===== config.mk =====
export PLATFORM = asap7
export DESIGN_NAME = muldiv_ctrl
export DESIGN_NICKNAME = d
export VERILOG_FILES = /design/src/rtl/muldiv_pkg.sv /design/src/rtl/muldiv_iter.sv /design/src/rtl/muldiv_ctrl.sv
export SDC_FILE = /design/constraint.sdc
export NUM_CORES = 1
export LEC_CHECK = 0
export BUFFER_PORTS_ARGS = -buffer_cell BUFx2_ASAP7_75t_R
export CAP_MARGIN = 20
export CORE_MARGIN = 1
export CORE_UTILIZATION = 45
export CORNER = WC
export CTS_CLUSTER_SIZE = 10
export DETAILED_ROUTE_END_ITERATION = 10
export PLACE_DENSITY = 0.62
export SLEW_MARGIN = 20
export SYNTH_ARGS = -nofsm -noshare
export SYNTH_HDL_FRONTEND = slang
export SYNTH_HIERARCHICAL = 1
export SYNTH_MINIMUM_KEEP_SIZE = 0
export SYNTH_SLANG_ARGS = --single-unit

===== constraint.sdc =====
# times in ps, capacitances in fF
create_clock -name i_clk -period 1385 [get_ports i_clk]
set_input_delay 69.25 -clock i_clk [delete_from_list [all_inputs] [get_ports i_clk]]
set_output_delay 69.25 -clock i_clk [all_outputs]
set_load 2 [all_outputs]

===== src/rtl/muldiv_pkg.sv =====
// rtl/muldiv_pkg.sv - shared types and constants for the RV32M multiply/divide sequencer
package muldiv_pkg;

  localparam int XLEN  = 32;
  localparam int CNT_W = $clog2(XLEN);

  localparam logic [XLEN-1:0] DIV0_Q = 32'hFFFF_FFFF;
  localparam logic [XLEN-1:0] OVF_Q  = 32'h8000_0000;

  typedef enum logic [2:0] {
    OP_MUL    = 3'b000,
    OP_MULH   = 3'b001,
    OP_MULHSU = 3'b010,
    OP_MULHU  = 3'b011,
    OP_DIV    = 3'b100,
    OP_DIVU   = 3'b101,
    OP_REM    = 3'b110,
    OP_REMU   = 3'b111
  } muldiv_op_e;

  typedef enum logic [1:0] {
    ST_IDLE,
    ST_CALC,
    ST_FIX,
    ST_DONE
  } muldiv_state_e;

endpackage


===== src/rtl/muldiv_iter.sv =====
// rtl/muldiv_iter.sv - one radix-2 step per cycle: shift-add multiply or restoring divide
module muldiv_iter
  import muldiv_pkg::*;
(
  input  logic            clk_i,
  input  logic            rst_ni,
  input  logic            load_i,
  input  logic            en_i,
  input  logic            div_i,
  input  logic [XLEN-1:0] a_i,
  input  logic [XLEN-1:0] b_i,
  output logic [XLEN-1:0] hi_o,
  output logic [XLEN-1:0] lo_o,
  output logic            last_o
);

  logic [XLEN-1:0]  hi_q, hi_d, lo_q, lo_d, b_q, b_d;
  logic [CNT_W-1:0] cnt_q, cnt_d;
  logic [XLEN:0]    sum, shl, diff;
  logic             ge;

  always_comb begin
    sum  = {1'b0, hi_q} + (lo_q[0] ? {1'b0, b_q} : '0);
    shl  = {hi_q, lo_q[XLEN-1]};
    diff = shl - {1'b0, b_q};
    // partial remainder stays below 2*divisor, so bit XLEN of diff is its sign
    ge   = ~diff[XLEN];

    hi_d  = hi_q;
    lo_d  = lo_q;
    b_d   = b_q;
    cnt_d = cnt_q;
    if (load_i) begin
      hi_d  = '0;
      lo_d  = a_i;
      b_d   = b_i;
      cnt_d = '0;
    end else if (en_i) begin
      cnt_d = cnt_q + CNT_W'(1);
      if (div_i) begin
        hi_d = ge ? diff[XLEN-1:0] : shl[XLEN-1:0];
        lo_d = {lo_q[XLEN-2:0], ge};
      end else begin
        hi_d = sum[XLEN:1];
        lo_d = {sum[0], lo_q[XLEN-1:1]};
      end
    end
  end

  always_ff @(posedge clk_i) begin
    if (!rst_ni) begin
      hi_q  <= '0;
      lo_q  <= '0;
      b_q   <= '0;
      cnt_q <= '0;
    end else begin
      hi_q  <= hi_d;
      lo_q  <= lo_d;
      b_q   <= b_d;
      cnt_q <= cnt_d;
    end
  end

  assign hi_o   = hi_q;
  assign lo_o   = lo_q;
  assign last_o = (cnt_q == CNT_W'(XLEN-1));

endmodule


===== src/rtl/muldiv_ctrl.sv =====
// rtl/muldiv_ctrl.sv - RV32M sequencer: FSM, operand sign handling, special cases, result fix-up
module muldiv_ctrl
  import muldiv_pkg::*;
(
  input  logic            i_clk,
  input  logic            i_rst_n,
  input  logic            i_start,
  input  logic            i_kill,
  input  logic [2:0]      i_funct3,
  input  logic [XLEN-1:0] i_operand_a,
  input  logic [XLEN-1:0] i_operand_b,
  output logic            o_stall,
  output logic            o_done,
  output logic [XLEN-1:0] o_result
);

  muldiv_state_e     state_q, state_d;
  muldiv_op_e        op_in, op_q, op_d;
  logic              neg_q, neg_d, neg_in, load;
  logic              a_signed, b_signed, special, iter_last;
  logic [XLEN-1:0]   result_q, result_d;
  logic [XLEN-1:0]   a_abs, b_abs, special_res, hi, lo, fix_res;
  logic [2*XLEN-1:0] prod;

  assign op_in = muldiv_op_e'(i_funct3);

  always_comb begin
    a_signed = op_in inside {OP_MULH, OP_MULHSU, OP_DIV, OP_REM};
    b_signed = op_in inside {OP_MULH, OP_DIV, OP_REM};
    a_abs    = (a_signed && i_operand_a[XLEN-1]) ? -i_operand_a : i_operand_a;
    b_abs    = (b_signed && i_operand_b[XLEN-1]) ? -i_operand_b : i_operand_b;
    // remainder follows the dividend only; divisor sign is irrelevant for REM
    neg_in   = (a_signed & i_operand_a[XLEN-1]) ^
               (b_signed & i_operand_b[XLEN-1] & (op_in != OP_REM));

    special     = 1'b0;
    special_res = '0;
    if (i_funct3[2] && i_operand_b == '0) begin
      special     = 1'b1;
      special_res = i_funct3[1] ? i_operand_a : DIV0_Q;
    end else if ((op_in == OP_DIV || op_in == OP_REM) &&
                 i_operand_a == OVF_Q && i_operand_b == '1) begin
      special     = 1'b1;
      special_res = (op_in == OP_DIV) ? OVF_Q : '0;
    end
  end

  always_comb begin
    prod = neg_q ? -{hi, lo} : {hi, lo};
    case (op_q)
      OP_MUL:                        fix_res = prod[XLEN-1:0];
      OP_MULH, OP_MULHSU, OP_MULHU:  fix_res = prod[2*XLEN-1:XLEN];
      OP_DIV, OP_DIVU:               fix_res = neg_q ? -lo : lo;
      default:                       fix_res = neg_q ? -hi : hi;
    endcase
  end

  always_comb begin
    state_d  = state_q;
    op_d     = op_q;
    neg_d    = neg_q;
    result_d = result_q;
    load     = 1'b0;
    o_stall  = 1'b0;
    case (state_q)
      ST_IDLE: begin
        o_stall = i_start & (~i_kill | special);
        if (i_start && !i_kill) begin
          op_d  = op_in;
          neg_d = neg_in;
          if (special) begin
            state_d  = ST_DONE;
            result_d = special_res;
          end else begin
            state_d = ST_CALC;
            load    = 1'b1;
          end
        end
      end
      ST_CALC: begin
        o_stall = ~i_kill;
        if (i_kill)         state_d = ST_IDLE;
        else if (iter_last) state_d = ST_FIX;
      end
      ST_FIX: begin
        o_stall = ~i_kill;
        if (i_kill) begin
          state_d = ST_IDLE;
        end else begin
          state_d  = ST_DONE;
          result_d = fix_res;
        end
      end
      default: state_d = ST_IDLE;
    endcase
  end

  always_ff @(posedge i_clk) begin
    if (!i_rst_n) begin
      state_q  <= ST_IDLE;
      op_q     <= OP_MUL;
      neg_q    <= 1'b0;
      result_q <= '0;
    end else begin
      state_q  <= state_d;
      op_q     <= op_d;
      neg_q    <= neg_d;
      result_q <= result_d;
    end
  end

  muldiv_iter u_iter (
    .clk_i  (i_clk),
    .rst_ni (i_rst_n),
    .load_i (load),
    .en_i   (state_q == ST_CALC),
    .div_i  (op_q[2]),
    .a_i    (a_abs),
    .b_i    (b_abs),
    .hi_o   (hi),
    .lo_o   (lo),
    .last_o (iter_last)
  );

  assign o_done   = (state_q == ST_DONE);
  assign o_result = result_q;

endmodule


==> impl_metrics.csv <==
group,metric,value,unit
status,outcome,"completed",
floorplanning,dieArea,698,um^2
setup_path,cp.arrival,1028,ps
yosys,synth_area,268,um^2
pwr,ir_worst_vdd,0.898,mV
yosys,synthDominantCellAreaShare,15.1,%
yosys,synth_comb_area_leader,"compound AO/OA/AOI/OAI gates",
floorplanning,die_height,26.4,um
final_layout,mostFrequentLayoutCells,"OA21x2, XNOR2x2, NAND2x1",
pwr,power_density,1590,nW/um^2
clocking,clk_path_buf_depth,2,
yosys,syn-mean-instance-area,0.117,um^2
yosys,ys_ff_latch,139,
setup_path,crit_fanout,39,
sta,fmax,1.09,GHz
final_layout,antenna_cells,0,
clocking,cts_buffers,17,
yosys,synthFlopType,"DFFHQNx1",
setup_path,r2r_start,"u_iter/lo_o[0]",
grt,grt_overflow,0,
placed_design,place_inst,2371,
yosys,yosysTopAreaCell,"DFFHQNx1",
flow_run,drv_cap,0,
yosys,synthTopCellsByArea,"DFFHQNx1, XNOR2x2, OA21x2",
final_layout,final_cells,2404,
setup_path,cp-end-kind,"register",
placed_design,pre_cts_ws,482,ps
clocking,clkTransAtPathRegs,20,ps
setup_path,reg2reg_depth,12,
yosys,synth_cell_type_count,51,
clocking,ctsResizeCount,0,
grt,use_m3,24.7,%
sta,setup_tns,0,ps
floorplanning,std_cell_rows,90,
routing,m4_wirelength,1.04,mm
sta,rsz0062_at_grt,"no",
final_layout,final_cell_area,273,um^2
grt,m4_usage,4.44,%
routing,wl_per_cell,3.19,um
grt,grt_max_degree,79,
grt,m2_usage,31.5,%
yosys,synthAdderAreaFrac,2.40,%
routing,drt_iter0_drc,593,
final_layout,mostFrequentLayoutCell,"OA21x2",
yosys,synthSimpleGateAreaFrac,24.4,%
setup_path,startpoint_type,"register",
yosys,synth_xor_area_share,15.9,%
floorplanning,die_w,26.4,um
routing,via_per_inst,9.19,
clocking,cts-root-buf,"BUFx8",
clocking,cts_sinks,139,
pwr,p_int,285,uW
final_layout,synthToLayoutAreaGrowth,1.53,%
sta,setup_viol,0,
yosys,async_reset_ff_share,0,%
sta,fin_crit,922,ps
yosys,syn_inst,2299,
setup_path,critPathKind,"register to register",
pwr,p_leak,3.62,uW
worst_hold_path,hold_path.class,"input pin to register",
pwr,p_sw,146,uW
routing,firstDrtPassIters,4,
sta,drv_slew,0,
final_layout,layout-drive-gt1-share,47.9,%
setup_path,worstPathRequired,1491,ps
pwr,p_sw_share,33.5,%
routing,postRouteAntennaNets,0,
routing,vias,22100,
grt,grt_pass1_vias,18900,
setup_path,rrSetupSlack,463,ps
sta,worst_slew_pin_slew,256,ps
sta,timing.slew.headroom,20.0,%
setup_path,cp-startpoint,"u_iter/lo_o[0]",
sta,min_period_over_period,66.5,%
setup_path,critical_path.endpoint,"u_iter/hi_o[15]",
setup_path,reg2reg_to,"u_iter/hi_o[15]",
placed_design,place.detailed.hpwl,5.83,mm
clocking,cts_max_level,4,
final_layout,multi_input_area,200,um^2
routing,wirelength,7.68,mm
yosys,seq_area_frac_synth,15.1,%
routing,drc,0,
floorplanning,start_util,45.4,%
sta,setup_ws,463,ps
placed_design,gp_congestion,0.623,
final_layout,seq_area,40.6,um^2
clocking,insertion_delay,120,ps
final_layout,fillers,3031,
sta,hold_viol_final,0,
yosys,yosysWarnings,33,
placed_design,place_area,264,um^2
pwr,seq_power_share,25.5,%
final_layout,nNetsFinal,2284,
yosys,syn_nets,2372,
floorplanning,core_area,592,um^2
floorplanning,num_io_pins,105,
pwr,power.share.clock,32.9,%
clocking,cts_tree,"done",
routing,wirelength_m2,2.92,mm
grt,busiest_layer,"M2",
grt,grt_pass1_wl,11.2,mm
sta,fin_worst_skew,10.9,ps
pwr,combPwrFrac,41.6,%
placed_design,io_buffers,104,
routing,m3_wirelength,3.58,mm
grt,grtUsageTotal,12.9,%
yosys,synth-compound-area-share,32.0,%
==> cell usage after synthesis, types with 2 or more instances <==
| master | number |
|---|---|
| DFFHQNx1 | 139 |
| AO31x2 | 6 |
| INVx2 | 16 |
| AO32x1 | 28 |
| AOI22x1 | 2 |
| AND5x1 | 7 |
| INVx4 | 3 |
| AOI21x1 | 31 |
| AO22x1 | 39 |
| AOI221x1 | 8 |
| BUFx6f | 24 |
| OA22x2 | 7 |
| OA31x2 | 26 |
| OR3x1 | 109 |
| INVx3 | 4 |
| XOR2x2 | 71 |
| OA211x2 | 134 |
| NOR3x1 | 8 |
| AND2x2 | 108 |
| OR2x2 | 61 |
| NAND3x1 | 5 |
| AO222x2 | 4 |
| OAI22x1 | 5 |
| BUFx3 | 31 |
| AND4x1 | 20 |
| FAx1 | 2 |
| XNOR2x2 | 184 |
| BUFx2 | 182 |
| OR4x1 | 90 |
| XNOR2x1 | 9 |
| INVx1 | 144 |
| OAI21x1 | 42 |
| AO21x1 | 132 |
| AND2x4 | 2 |
| AO221x1 | 35 |
| MAJx2 | 46 |
| AOI211x1 | 13 |
| NAND2x1 | 144 |
| NOR2x1 | 80 |
| OR5x1 | 22 |
| OA21x2 | 216 |
| AND3x1 | 50 |
| BUFx4f | 2 |
==> worst min path at each step <==
stage,slack (ps),to,start,cells past startpoint
global placement,91,o_result[1],o_result[1],1
floorplan,86,o_result[15],o_result[15],1
global route,5,op_q[0],i_funct3[0],2
CTS,4,op_q[0],i_funct3[0],2
detailed placement,90,o_result[1],o_result[1],1
finish,11,op_q[0],i_funct3[0],2
==> power groups by stage <==
stage | Combinational [uW] | Sequential (uW) | Clock [uW]
floorplan | 167 | 106 | 0
global placement | 176 | 113 | 0
detailed placement | 177 | 113 | 0
CTS | 178 | 110 | 144
global route | 186 | 111 | 148
finish | 181 | 111 | 143
==> per-layer routing <==
metal / vias to the layer above / share of wire, %
M1: 7963 / -
M2: 12100 / 38
M3: 1798 / 47
M4: 179 / 14
M5: 6 / 1.7
M6: 0 / 0.052
M7: - / 0
==> cell families (layout without fill, tap and decap cells) <==
| family | count (synthesis) | after routing |
|---|---|---|
| adders and majority gates | 48 | 48 |
| xor gates and xnor gates | 265 | 265 |
| AOI/OAI and AO/OA | 733 | 733 |
| and+or+nand+nor | 708 | 708 |
| DFF | 139 | 139 |
| buffers and inverters | 406 | 331 |
==> critical path: stages, from the launching register on <==
cell and delay [ps]:
DFFHQNx3 190, BUFx2 132, OR2x2 76, AO21x1 35, AO21x1 34, OA211x2 58
OA211x2 57, OR2x2 42, OA21x2 52, OA211x2 57, XNOR2x1 31, AO221x1 46
OA211x2 57
==> area by class of cell <==
type	count	share of cell area [%]
Clock buffer	25	2.77
Clock inverter	7	0.321
Inverter	167	2.90
Multi-Input combinational cell	1754	73.5
Sequential cell	139	14.9
Tap cell	180	1.93
Timing Repair Buffer	132	3.66
==> per-stage QoR <==
stage               utilization, %  hold slack (ps)  power [uW]
floorplan                        -             86.1         273
global placement              44.5             90.6         289
detailed placement            44.6             89.9         291
CTS                           46.1             4.35         432
global route                  46.1             5.01         445
finish                        46.1             10.6         434
==> sequential cells by signal, indices dropped and copies added, names as in the netlist <==
register      flops
neg_q             1
o_result         32
op_q              3
u_iter/lo_o      32
u_iter/cnt_q      5
u_iter/hi_o      32
state_q           2
u_iter/b_q       32
==> what timing repair did <==
action                                  in CTS  in global routing
endpoints found under the setup margin       0                  0
setup buffers                                0                  0
hold endpoints to repair                     1                  0
hold buffers                                 1                  0
Note: power is estimated with default switching activity, not from simulation.
